File: config.mk
export PLATFORM = ihp-sg13g2
export DESIGN_NAME = maze_wave_engine_flat
export DESIGN_NICKNAME = d
export VERILOG_FILES = /design/src/rtl/maze_mem_if.sv /design/src/rtl/maze_wave_engine.sv /design/src/flat_wrapper.sv
export SDC_FILE = /design/constraint.sdc
export NUM_CORES = 1
export LEC_CHECK = 0
export BUFFER_PORTS_ARGS = -buffer_cell sg13g2_buf_2
export CORE_AREA = 24 24 155 158
export CTS_BUF_LIST = sg13g2_buf_8
export DETAILED_ROUTE_END_ITERATION = 10
export DIE_AREA = 0 0 179 182
export GPL_ROUTABILITY_DRIVEN = 0
export PLACE_DENSITY = 0.68
export SLEW_MARGIN = 20
export SYNTH_ARGS = -nofsm -noshare
export SYNTH_HDL_FRONTEND = slang
export SYNTH_SLANG_ARGS = --single-unit
File: constraint.sdc
create_clock -name clk -period 2 [get_ports clk]
set_clock_uncertainty 0.05 [all_clocks]
set_input_delay 0.3 -clock clk [delete_from_list [all_inputs] [get_ports clk]]
set_output_delay 0.3 -clock clk [all_outputs]
set_load 0.05 [all_outputs]
File: src/rtl/maze_mem_if.sv
// maze_mem_if: grid SRAM port, the wave engine drives it and the SRAM answers
interface maze_mem_if #(parameter int DATA_WIDTH = 8, parameter int ADDR_WIDTH = 6);
  logic [ADDR_WIDTH-1:0] mem_address;
  logic [DATA_WIDTH-1:0] mem_data_in;
  logic [DATA_WIDTH-1:0] mem_data_out;
  logic mem_cs;
  logic mem_we;
  modport master(output mem_address, mem_data_in, mem_cs, mem_we, input mem_data_out);
  modport slave(input mem_address, mem_data_in, mem_cs, mem_we, output mem_data_out);
endinterface

File: src/rtl/maze_wave_engine.sv
// maze_wave_engine: Lee wavefront expander labelling grid cells with BFS distance from a source
module maze_wave_engine #(
  parameter int DATA_WIDTH = 8,
  parameter int ADDR_WIDTH = 6,
  parameter int GRID_W = 8,
  parameter int GRID_H = 8
) (
  input  logic clk,
  input  logic rst,
  input  logic start,
  input  logic [ADDR_WIDTH-1:0] src_addr,
  input  logic [ADDR_WIDTH-1:0] tgt_addr,
  maze_mem_if.master mem,
  output logic busy,
  output logic done,
  output logic found,
  output logic [DATA_WIDTH-1:0] path_len
);
  typedef enum logic [3:0] {
    IDLE, TGT_RD, TGT_WAIT, SRC_RD, SRC_WAIT, SEED_WR, SCAN_RD, SCAN_WAIT,
    NB_RD, NB_WAIT, NB_WR, PASS_END, DONE
  } state_t;
  localparam logic [ADDR_WIDTH-1:0] GW = ADDR_WIDTH'(GRID_W);
  localparam logic [ADDR_WIDTH-1:0] LAST = ADDR_WIDTH'(GRID_W * GRID_H - 1);
  localparam logic [ADDR_WIDTH-1:0] A1 = ADDR_WIDTH'(1);
  localparam logic [DATA_WIDTH-1:0] D1 = DATA_WIDTH'(1);
  localparam logic [DATA_WIDTH-1:0] BLK = DATA_WIDTH'(255);
  localparam logic [DATA_WIDTH-1:0] CAP = DATA_WIDTH'(254);
  state_t state, state_n, adv_state, step_state;
  logic [ADDR_WIDTH-1:0] src, src_n, tgt, tgt_n, scan, scan_n, col, row, nb_addr, adv_scan, step_scan;
  logic [DATA_WIDTH-1:0] label, label_n, len_n;
  logic progress, progress_n, found_n;
  logic [1:0] nb, nb_n;
  logic [3:0] valid;
  logic [2:0] nxt0, nxt1;
  // lowest in-grid neighbour index at or after 'from'; 4 means none left
  function automatic logic [2:0] first_nb(input logic [3:0] v, input logic [2:0] from);
    first_nb = 3'd4;
    for (int i = 3; i >= 0; i--) if (v[i] && 3'(i) >= from) first_nb = 3'(i);
  endfunction
  assign col = scan % GW;
  assign row = scan / GW;
  assign valid = {col != '0, row != ADDR_WIDTH'(GRID_H - 1), col != GW - A1, row != '0};
  assign nb_addr = nb == 2'd0 ? scan - GW : nb == 2'd1 ? scan + A1 : nb == 2'd2 ? scan + GW : scan - A1;
  assign nxt0 = first_nb(valid, 3'd0);
  assign nxt1 = first_nb(valid, {1'b0, nb} + 3'd1);
  assign adv_state = scan == LAST ? PASS_END : SCAN_RD;
  assign adv_scan = scan == LAST ? scan : scan + A1;
  assign step_state = nxt1[2] ? adv_state : NB_RD;
  assign step_scan = nxt1[2] ? adv_scan : scan;
  assign busy = state != IDLE && state != DONE;
  assign done = state == DONE;
  always_comb begin
    state_n = state;
    src_n = src;
    tgt_n = tgt;
    scan_n = scan;
    label_n = label;
    progress_n = progress;
    nb_n = nb;
    found_n = found;
    len_n = path_len;
    mem.mem_cs = 1'b0;
    mem.mem_we = 1'b0;
    mem.mem_address = '0;
    mem.mem_data_in = '0;
    case (state)
      IDLE, DONE: if (start) begin
        src_n = src_addr;
        tgt_n = tgt_addr;
        found_n = src_addr == tgt_addr;
        len_n = '0;
        state_n = src_addr == tgt_addr ? DONE : TGT_RD;
      end
      TGT_RD: begin
        mem.mem_cs = 1'b1;
        mem.mem_address = tgt;
        state_n = TGT_WAIT;
      end
      TGT_WAIT: state_n = mem.mem_data_out == BLK ? DONE : SRC_RD;
      SRC_RD: begin
        mem.mem_cs = 1'b1;
        mem.mem_address = src;
        state_n = SRC_WAIT;
      end
      SRC_WAIT: state_n = mem.mem_data_out == BLK ? DONE : SEED_WR;
      SEED_WR: begin
        mem.mem_cs = 1'b1;
        mem.mem_we = 1'b1;
        mem.mem_address = src;
        mem.mem_data_in = D1;
        label_n = D1;
        progress_n = 1'b0;
        scan_n = '0;
        state_n = SCAN_RD;
      end
      SCAN_RD: begin
        mem.mem_cs = 1'b1;
        mem.mem_address = scan;
        state_n = SCAN_WAIT;
      end
      SCAN_WAIT: begin
        state_n = mem.mem_data_out == label && !nxt0[2] ? NB_RD : adv_state;
        scan_n = mem.mem_data_out == label && !nxt0[2] ? scan : adv_scan;
        nb_n = nxt0[1:0];
      end
      NB_RD: begin
        mem.mem_cs = 1'b1;
        mem.mem_address = nb_addr;
        state_n = NB_WAIT;
      end
      NB_WAIT: begin
        state_n = mem.mem_data_out == '0 ? NB_WR : step_state;
        scan_n = mem.mem_data_out == '0 ? scan : step_scan;
        nb_n = mem.mem_data_out == '0 ? nb : nxt1[1:0];
      end
      NB_WR: begin
        mem.mem_cs = 1'b1;
        mem.mem_we = 1'b1;
        mem.mem_address = nb_addr;
        mem.mem_data_in = label + D1;
        progress_n = 1'b1;
        state_n = nb_addr == tgt ? DONE : step_state;
        scan_n = nb_addr == tgt ? scan : step_scan;
        nb_n = nxt1[1:0];
        found_n = nb_addr == tgt;
        len_n = nb_addr == tgt ? label : path_len;
      end
      PASS_END: begin
        state_n = !progress || label + D1 == CAP ? DONE : SCAN_RD;
        label_n = !progress || label + D1 == CAP ? label : label + D1;
        progress_n = 1'b0;
        scan_n = '0;
      end
      default: state_n = IDLE;
    endcase
  end
  always_ff @(posedge clk) begin
    if (rst) begin
      state <= IDLE;
      src <= '0;
      tgt <= '0;
      scan <= '0;
      label <= '0;
      progress <= 1'b0;
      nb <= '0;
      found <= 1'b0;
      path_len <= '0;
    end else begin
      state <= state_n;
      src <= src_n;
      tgt <= tgt_n;
      scan <= scan_n;
      label <= label_n;
      progress <= progress_n;
      nb <= nb_n;
      found <= found_n;
      path_len <= len_n;
    end
  end
endmodule
File: src/flat_wrapper.sv
// flat-port wrapper written by rule: the top's interface ports become plain ports
module maze_wave_engine_flat 
#(
  parameter int DATA_WIDTH = 8,
  parameter int ADDR_WIDTH = 6,
  parameter int GRID_W = 8,
  parameter int GRID_H = 8
)
  (clk, rst, start, src_addr, tgt_addr, busy, done, found, path_len, mem_mem_address, mem_mem_data_in, mem_mem_cs, mem_mem_we, mem_mem_data_out);
  maze_mem_if #(.DATA_WIDTH(DATA_WIDTH), .ADDR_WIDTH(ADDR_WIDTH)) mem_i ();
  input  logic clk;
  input  logic rst;
  input  logic start;
  input  logic [ADDR_WIDTH-1:0] src_addr;
  input  logic [ADDR_WIDTH-1:0] tgt_addr;
  output logic busy;
  output logic done;
  output logic found;
  output logic [DATA_WIDTH-1:0] path_len;
  output wire logic [$bits(mem_i.mem_address)-1:0] mem_mem_address;
  output wire logic [$bits(mem_i.mem_data_in)-1:0] mem_mem_data_in;
  output wire logic [$bits(mem_i.mem_cs)-1:0] mem_mem_cs;
  output wire logic [$bits(mem_i.mem_we)-1:0] mem_mem_we;
  input wire logic [$bits(mem_i.mem_data_out)-1:0] mem_mem_data_out;
  assign mem_mem_address = mem_i.mem_address;
  assign mem_mem_data_in = mem_i.mem_data_in;
  assign mem_mem_cs = mem_i.mem_cs;
  assign mem_mem_we = mem_i.mem_we;
  assign mem_i.mem_data_out = mem_mem_data_out;
  maze_wave_engine #(.DATA_WIDTH(DATA_WIDTH), .ADDR_WIDTH(ADDR_WIDTH), .GRID_W(GRID_W), .GRID_H(GRID_H)) u_core (.clk(clk), .rst(rst), .start(start), .src_addr(src_addr), .tgt_addr(tgt_addr), .mem(mem_i), .busy(busy), .done(done), .found(found), .path_len(path_len));
endmodule
==> out/metrics.csv, run 1 <==
stage,metric,value,unit
worst_hold_path,min_path_type,flip-flop to flip-flop,
routing,drcViolationCount,0,
floorplanning,ios,50,
global_route,grt-ovfl-total,0,
clock_tree,cts_max_path_buffers,2,
setup_path,critical_path.max_fanout,7,
clock_tree,cts.clk_slew.worst_paths,0.03,ns
cells_and_area,final_common_cell,nand2_1,
synth,ys_seq_area_share,30.5,%
run_status,status,finished clean,
timing,finalCritPeriodShare,91.9,%
timing,fmax,544,MHz
setup_path,arrival,1.49,ns
timing,fin_ws,0.162,ns
routing,drt_iter0_markers,291,
routing,wirelength,14700,um
global_route,grt_pass1_vias,3815,
power_and_ir_drop,p_leak,0.609,uW
floorplanning,die_x,179,um
routing,firstDrtPassIters,4,
power_and_ir_drop,power_per_cell_area,294,mW/mm^2
floorplanning,die_h,182,um
synth,netlist.area_leader.share,30.5,%
synth,synth_cells,508,
setup_path,startpoint_type,flip-flop,
setup_path,cp.required,1.65,ns
timing,slew_headroom,81.8,%
timing,maxSlewViolCount,0,
placed_design,pre_cts_ws,0.118,ns
routing,metal3RoutedLength,6200,um
timing,setup_viol,0,
routing,vias,3706,
routing,vias_per_cell,6.07,
floorplanning,rows,34,
clock_tree,h-tree-depth,3,
clock_tree,cts-root-buf,buf_8,
cells_and_area,drive_gt1_share,12.6,%
routing,antenna_left,0,
cells_and_area,syn_to_final_growth,9.87,%
clock_tree,cts_tree,done,
setup_path,end_kind,output port,
routing,wl_metal2,7690,um
routing,wl_per_cell,24.0,um
clock_tree,cts_resized,0,
global_route,gr-usage-all-layers,6.23,%
timing,finalHoldViolCount,0,
cells_and_area,final_nets,630,
global_route,grt_pass1_wl,23700,um
synth,ys_warn_count,1,
setup_path,rrSetupSlack,0.16,ns
floorplanning,floorplan.tapcells,0,
synth,synth_area,0.00675,mm^2
placed_design,dp_hpwl,11900,um
synth,ys.flop_type,dfrbpq_1,
cells_and_area,mostFrequentLayoutCells,"68 x nand2_1, 53 x buf_2, 48 x buf_1",
synth,synth_area_leaders,"dfrbpq_1 30%, nand2_1 7.3%, o21ai_1 5.9%",
setup_path,crit_type,flip-flop to output port,
timing,finalCriticalPeriod,1.84,ns
floorplanning,dieArea,0.0326,mm^2
timing,drv_fanout,0,
clock_tree,clock_latency,0.17,ns
timing,hold_slack,0.252,ns
placed_design,portBuffers,49,
timing,worst_pin_slew,0.458,ns
routing,wl_metal4,781,um
synth,syn_area_per_cell,13.3,um^2
floorplanning,initial_core_util,40.2,%
global_route,antenna_found_initial,0,
routing,highest_layer,Metal4,
run,maxCapViolCount,0,
floorplanning,core,0.0168,mm^2
cells_and_area,diodes,0,
cells_and_area,multi_input_area,0.00389,mm^2
synth,synth_seq_cells,42,
synth,synth_cell_type_count,37,
cells_and_area,fill_cells,1070,
cells_and_area,regArea,0.00206,mm^2
clock_tree,clock_sinks,42,
clock_tree,cts_made_buffers,9,
global_route,grt_max_degree,9,
synth,synth_top_area_cell,dfrbpq_1,
power_and_ir_drop,ir_drop,0.00278,V
metal layers:
metal / up-vias / global-route usage (%)
Metal1: 1930 / -
Metal5: - / 0
Metal4: 0 / 0.218
Metal3: 109 / 9.59
Metal2: 1667 / 15.8
state kept, by name, summed over array words and instances, names as in the netlist:
| register | count |
|---|---|
| u_core.tgt | 6 |
| u_core.found | 1 |
| u_core.label | 8 |
| u_core.nb | 2 |
| u_core.state | 4 |
| u_core.src | 6 |
| u_core.scan | 6 |
| u_core.progress | 1 |
| u_core.path_len | 8 |
through the flow:
step | TNS (ns) | total power (uW) | utilization, % | std cells | cell area [um^2]
floorplan | 0 | 1500 | - | 549 | 7050
global placement | 0 | 1600 | 42.5 | 592 | 7140
detailed placement | 0 | 1610 | 42.5 | 592 | 7140
CTS | 0 | 2200 | 44.0 | 607 | 7380
global route | -0.00213 | 2290 | 44.2 | 611 | 7420
finish | 0 | 2180 | 44.2 | 611 | 7420
area by class of cell:
type | count | share of cell area (%)
Timing Repair Buffer | 101 | 11.2
Clock inverter | 6 | 0.440
Sequential cell | 42 | 27.7
Clock buffer | 9 | 2.86
Inverter | 16 | 1.20
Multi-Input combinational cell | 395 | 52.5
Tie cell | 42 | 4.11
critical path, stage by stage, from the launching register on:
cell	delay (ns)
dfrbpq_1	0.26
and3_1	0.21
and2_1	0.15
and2_1	0.17
nand3_1	0.16
xor2_1	0.13
nor2_1	0.06
buf_2	0.16
path summary, 6_finish.rpt:
check                       endpoint            start  cells after the start
setup / recovery  mem_mem_data_in[7]  u_core.label[2]                      7
hold / removal         u_core.src[5]    u_core.src[5]                      2
hold reg to reg        u_core.src[5]    u_core.src[5]                      2
setup reg to reg  u_core.path_len[3]     u_core.nb[1]                     10
repair_timing:
item,CTS,global route
hold buffers,0,0
setup buffers,0,4
endpoints found under the setup margin,0,5
endpoints found under the hold margin,0,0
power by group:
part / total [uW] / switching, uW / internal (uW)
Sequential: 1220 / 25.5 / 1190
Combinational: 388 / 258 / 131
Clock: 579 / 238 / 340
cells by family after synthesis:
group / synth area share [%]
simple gates: 29.7
compound gates: 19.1
buf+inv: 11.8
flops: 30.5
xor+xnor: 7.96
mux: 0.807
other cells: 0.108
cell usage after synthesis (8+ instances only):
library cell  instances
nor2b_1              13
a22oi_1              12
o21ai_1              44
nand3_1              21
dfrbpq_1             42
buf_4                19
a21oi_2               8
a21oi_1              42
nand2_1              68
nand4_1              18
and2_1               10
nor3_1               19
buf_1                22
inv_1                15
xor2_1               18
nor2_1               42
xnor2_1              19
a21o_1               14
nand2b_1             11
(Power assumes the default switching activity.)
==> inputs of run 2 (changes only) <==
Clock period 2 ns to 1.7 ns, I/O delays scaled along.
==> run 2 against run 1 <==
Net effect:
- sequential power rose by 17%
- first-iteration DRC count shrank 35%
- core utilization rose by 2.2 points
- die area unchanged
- register-to-register slack worse by 0.08 ns
- global-route usage is essentially flat
- via count increased by 3.6%
- critical path type is now flip-flop to flip-flop
- largest cell class unchanged
==> out/metrics.csv, run 2 (synthesis gave the netlist of run 1 again) <==
stage,metric,value,unit
worst_hold_path,min_path_type,input pin to flip-flop,
setup_path,crit_type,flip-flop to flip-flop,
cells_and_area,reg_top3,"u_core.label (8), u_core.path_len (8)",
global_route,grt-ovfl-total,0,
clock_tree,clock_sinks,42,
setup_path,critPathSlowestCell,dfrbpq_1,
routing,vias,3838,
routing,wl_metal2,7800,um
timing,maxSlewViolCount,0,
setup_path,timing.rr.end,u_core.path_len[3],
clock_tree,cts-root-buf,buf_8,
worst_hold_path,holdPathStages,3,
timing,finalCritPeriodShare,95.5,%
routing,vias_per_cell,5.98,
setup_path,cp.required,1.70,ns
timing,setup_viol,0,
routing,wl_metal4,870,um
run,maxCapViolCount,0,
floorplanning,dieArea,0.0326,mm^2
cells_and_area,final_nets,661,
routing,drcViolationCount,0,
timing,finalHoldViolCount,0,
power_and_ir_drop,ir_drop,0.00364,V
timing,worst_pin_slew,0.333,ns
setup_path,crit_path_max_incr_delay,0.21,ns
clock_tree,h-tree-depth,3,
timing,drv_fanout,0,
routing,wirelength,15100,um
clock_tree,clock_latency,0.17,ns
setup_path,rr_startpoint,u_core.scan[0],
power_and_ir_drop,p_leak,0.591,uW
worst_hold_path,hold_start,tgt_addr[5],
cells_and_area,fill_cells,1066,
routing,firstDrtPassIters,4,
routing,drt_iter0_markers,188,
setup_path,rrSetupSlack,0.08,ns
placed_design,portBuffers,49,
clock_tree,cts_tree,done,
cells_and_area,final_common_cell,nand2_1,
power_and_ir_drop,power_per_cell_area,335,mW/mm^2
clock_tree,cts.clk_slew.worst_paths,0.03,ns
setup_path,critical_path.max_fanout,8,
timing,finalCriticalPeriod,1.62,ns
global_route,grt_pass1_wl,23900,um
cells_and_area,multi_input_area,0.00392,mm^2
routing,highest_layer,Metal5,
global_route,grt_pass1_vias,3820,
timing,rsz0062_at_grt,yes,
floorplanning,die_x,179,um
clock_tree,cts_made_buffers,9,
routing,metal3RoutedLength,6370,um
global_route,gr-usage-all-layers,6.23,%
cells_and_area,regArea,0.00206,mm^2
cells_and_area,final_core_util,46.4,%
cells_and_area,syn_to_final_growth,15.3,%
cells_and_area,diodes,0,
global_route,antenna_found_initial,0,
setup_path,path_common_cell,buf_4,
clock_tree,cts_max_path_buffers,2,
timing,fmax,616,MHz
run_status,status,finished clean,
floorplanning,rows,34,
setup_path,arrival,1.62,ns
floorplanning,floorplan.tapcells,0,
floorplanning,ios,50,
floorplanning,core,0.0168,mm^2
global_route,grt_max_degree,9,
setup_path,path_cells,buf_4 > nor2b_1 > a221oi_1 > xnor2_1 > nor3_2 > nand4_1 > buf_2 > buf_4 > a21o_1 > a21oi_2,
setup_path,rr_worst_depth,10,
routing,wl_per_cell,23.5,um
worst_hold_path,min_to,u_core.tgt[5],
floorplanning,die_h,182,um
cells_and_area,drive_gt1_share,16.0,%
timing,slew_headroom,86.7,%
routing,antenna_left,0,
floorplanning,initial_core_util,40.2,%
setup_path,end_kind,flip-flop,
setup_path,startpoint_type,flip-flop,
timing,hold_slack,0.212,ns
placed_design,dp_hpwl,12200,um
cells_and_area,mostFrequentLayoutCells,"68 x nand2_1, 64 x buf_1, 57 x buf_2",
run 2: area by class of cell:
type                       count  area share [%]
inverter                      16            1.14
multi-input combinational    395            50.3
timing repair buffer         132            14.9
clock inverter                 6           0.420
sequential                    42            26.5
tie                           42            3.92
clock buffer                   9            2.73
run 2: metal layers:
layer / track usage (%) / vias to the layer above
Metal1: - / 1998
Metal2: 16.0 / 1705
Metal3: 9.53 / 133
Metal4: 0.0544 / 2
Metal5: 0 / -
run 2: timing repair:
action,4_1_cts,5_1_grt
resized for setup,4,19
hold buffers,0,0
pin swaps,1,7
endpoints found under the hold margin,0,0
setup buffers,2,9
endpoints found under the setup margin,9,27
run 2: metrics by stage:
step	cell area, um^2	worst slack, ns	cells	TNS [ns]	total power [uW]
after floorplan	7050	0.0198	549	0	1760
after global routing	7780	-0.0269	642	-0.0997	2710
after CTS	7640	0.000944	633	0	2610
after detailed placement	7370	0.00580	616	0	1910
final	7780	0.0772	642	0	2600
after global placement	7370	0.0830	616	0	1900
run 2: how the worst max path moves through the flow:
stage	from	end	slack (ns)	cells past startpoint
2_1_floorplan	u_core.label[2]	mem_mem_data_in[6]	0.02	10
5_1_grt	u_core.scan[0]	u_core.path_len[1]	-0.03	10
3_3_place_gp	u_core.scan[0]	u_core.path_len[3]	0.08	10
4_1_cts	u_core.label[0]	mem_mem_data_in[7]	0.0009	7
3_5_place_dp	u_core.scan[0]	u_core.path_len[3]	0.006	10
6_report	u_core.scan[0]	u_core.path_len[3]	0.08	10
run 2: power by group:
part	total [uW]	switching [uW]	internal, uW
clock	691	290	400
combinational	479	307	173
sequential	1430	31.2	1400
run 2: worst max-delay path: cells and delay by family, from the launching register on:
| kind | cells | cell delay, ns |
|---|---|---|
| xor+xnor | 1 | 0.12 |
| compound gates | 3 | 0.40 |
| buf+inv | 3 | 0.40 |
| flops | 1 | 0.21 |
| simple gates | 3 | 0.32 |
==> inputs of run 3 (changes only) <==
Settings changed: PLACE_DENSITY 0.68 to not set.
==> run 3 against run 2 <==
Net effect:
- first-iteration DRC count rose by 29%
- sequential power barely moved
- register-to-register slack barely moved
- setup slack got worse by 0.0097 ns
- combinational power fell by 1%
- clock power barely moved
- cell area rose by 0.75%
- fmax fell by 0.59%
- wire length rose by 4.4%
==> out/metrics.csv, run 3 (synthesis gave the netlist of run 1 again) <==
stage,metric,value,unit
clock_tree,cts.clk_slew.worst_paths,0.03,ns
cells_and_area,mostFrequentLayoutCells,"67 x buf_1, 66 x nand2_1, 58 x buf_2",
cells_and_area,multi_input_area,0.00392,mm^2
clock_tree,cts_max_path_buffers,2,
clock_tree,clock_sinks,42,
placed_design,dp_cells,612,
routing,firstDrtPassIters,4,
power_and_ir_drop,power_per_cell_area,332,mW/mm^2
routing,vias_per_cell,6.05,
floorplanning,die_x,179,um
floorplanning,rows,34,
cells_and_area,drive_gt1_share,18.1,%
routing,drt_iter0_markers,243,
setup_path,critical_path.max_fanout,6,
routing,antenna_left,0,
placed_design,dp_hpwl,12700,um
timing,fmax,613,MHz
setup_path,critPathSlowestCell,dfrbpq_2,
run,maxCapViolCount,0,
floorplanning,initial_core_util,40.2,%
setup_path,startpoint_type,flip-flop,
timing,finalHoldViolCount,0,
timing,rsz0062_at_grt,yes,
setup_path,path_cells,and3_2 > nand2_2 > a221oi_1 > buf_1 > xnor2_1 > nand4_1 > buf_8 > buf_2 > a21o_1 > a21oi_2,
cells_and_area,fin_cells,645,
floorplanning,die_h,182,um
setup_path,end_kind,flip-flop,
timing,worst_pin_slew,0.308,ns
timing,finalCriticalPeriod,1.63,ns
cells_and_area,reg_top3,"u_core.label (8), u_core.path_len (8)",
setup_path,arrival,1.64,ns
timing,maxSlewViolCount,0,
global_route,gr-usage-all-layers,6.54,%
placed_design,portBuffers,49,
floorplanning,dieArea,0.0326,mm^2
clock_tree,clock_latency,0.18,ns
setup_path,crit_path_max_incr_delay,0.21,ns
timing,slew_headroom,87.7,%
clock_tree,cts_made_buffers,9,
global_route,grt_pass1_wl,24500,um
worst_hold_path,min_path_type,input pin to flip-flop,
routing,wl_per_cell,24.4,um
floorplanning,ios,50,
run_status,status,finished clean,
cells_and_area,final_common_cell,buf_1,
timing,hold_slack,0.214,ns
cells_and_area,final_nets,664,
global_route,grt_pass1_vias,3744,
global_route,grt_max_degree,9,
routing,wirelength,15700,um
power_and_ir_drop,ir_drop,0.00663,V
floorplanning,core,0.0168,mm^2
clock_tree,h-tree-depth,3,
timing,setup_viol,0,
global_route,grt-ovfl-total,0,
setup_path,cp.required,1.70,ns
clock_tree,hold_buffers,0,
floorplanning,floorplan.tapcells,0,
clock_tree,cts-root-buf,buf_8,
cells_and_area,syn_to_final_growth,16.1,%
clock_tree,cts_tree,done,
setup_path,crit_type,flip-flop to flip-flop,
routing,vias,3905,
power_and_ir_drop,p_leak,0.584,uW
cells_and_area,regArea,0.00208,mm^2
cells_and_area,diodes,0,
cells_and_area,fill_cells,1075,
routing,drcViolationCount,0,
timing,drv_fanout,0,
power_and_ir_drop,finalPower,2600,uW
timing,finalCritPeriodShare,96.0,%
global_route,antenna_found_initial,0,
## run 3: cell types whose count changed in the layout (fill, tap and decap cells not counted), sizes merged
cell,change
buf,+3
## run 3: path summary, 6_finish.rpt
kind,start,to,slack (ns),cells past startpoint
worst max-delay path,u_core.scan[1],u_core.path_len[7],0.07,10
worst min-delay path,tgt_addr[5],u_core.tgt[5],0.21,3
worst max register to register,u_core.scan[1],u_core.path_len[7],0.07,10
worst min register to register,u_core.src[2],u_core.src[2],0.25,2
## run 3: routing by layer
metal	vias up	wire length, um	track usage [%]
Metal4	2	822	0.204
Metal3	148	6530	9.70
Metal5	-	4	0
Metal2	1752	8370	17.0
Metal1	2003	-	-
## run 3: cell type report
cell class / instances / area share [%]
repair buffers: 135 / 15.2
flip-flops and latches: 42 / 26.5
clock inverters: 6 / 0.417
tie cells: 42 / 3.89
clock buffers: 9 / 2.71
inverters: 16 / 1.20
multi-input cells: 395 / 50.1
## run 3: what timing repair did
item,in CTS,in global routing
pin swaps,3,21
gates resized for setup,10,33
setup buffers,2,17
endpoints found under the setup margin,13,33
cloned,0,0
## run 3: critical path, delay by kind of cell, from the launching register on
kind | cells | cell delay (ns)
DFF | 1 | 0.21
and+or+nand+nor | 3 | 0.43
AOI/OAI and AO/OA | 3 | 0.38
xor gates and xnor gates | 1 | 0.10
buffers and inverters | 3 | 0.34
## run 3: per-stage QoR
step           instance area (um^2)  setup TNS [ns]  util, %  setup WS [ns]
2_1_floorplan                  7050               0        -         0.0198
3_3_place_gp                   7300               0     43.5         0.0496
3_5_place_dp                   7300         -0.0953     43.5        -0.0257
4_1_cts                        7590               0     45.2        0.00244
5_1_grt                        7840          -0.182     46.7        -0.0250
6_report                       7840               0     46.7         0.0675
## run 3: where the power goes
| group | switching, uW | total [uW] | internal, uW |
|---|---|---|---|
| logic | 307 | 473 | 166 |
| clock network | 289 | 689 | 400 |
| registers | 35.4 | 1440 | 1400 |
| total | 631 | 2600 | 1970 |
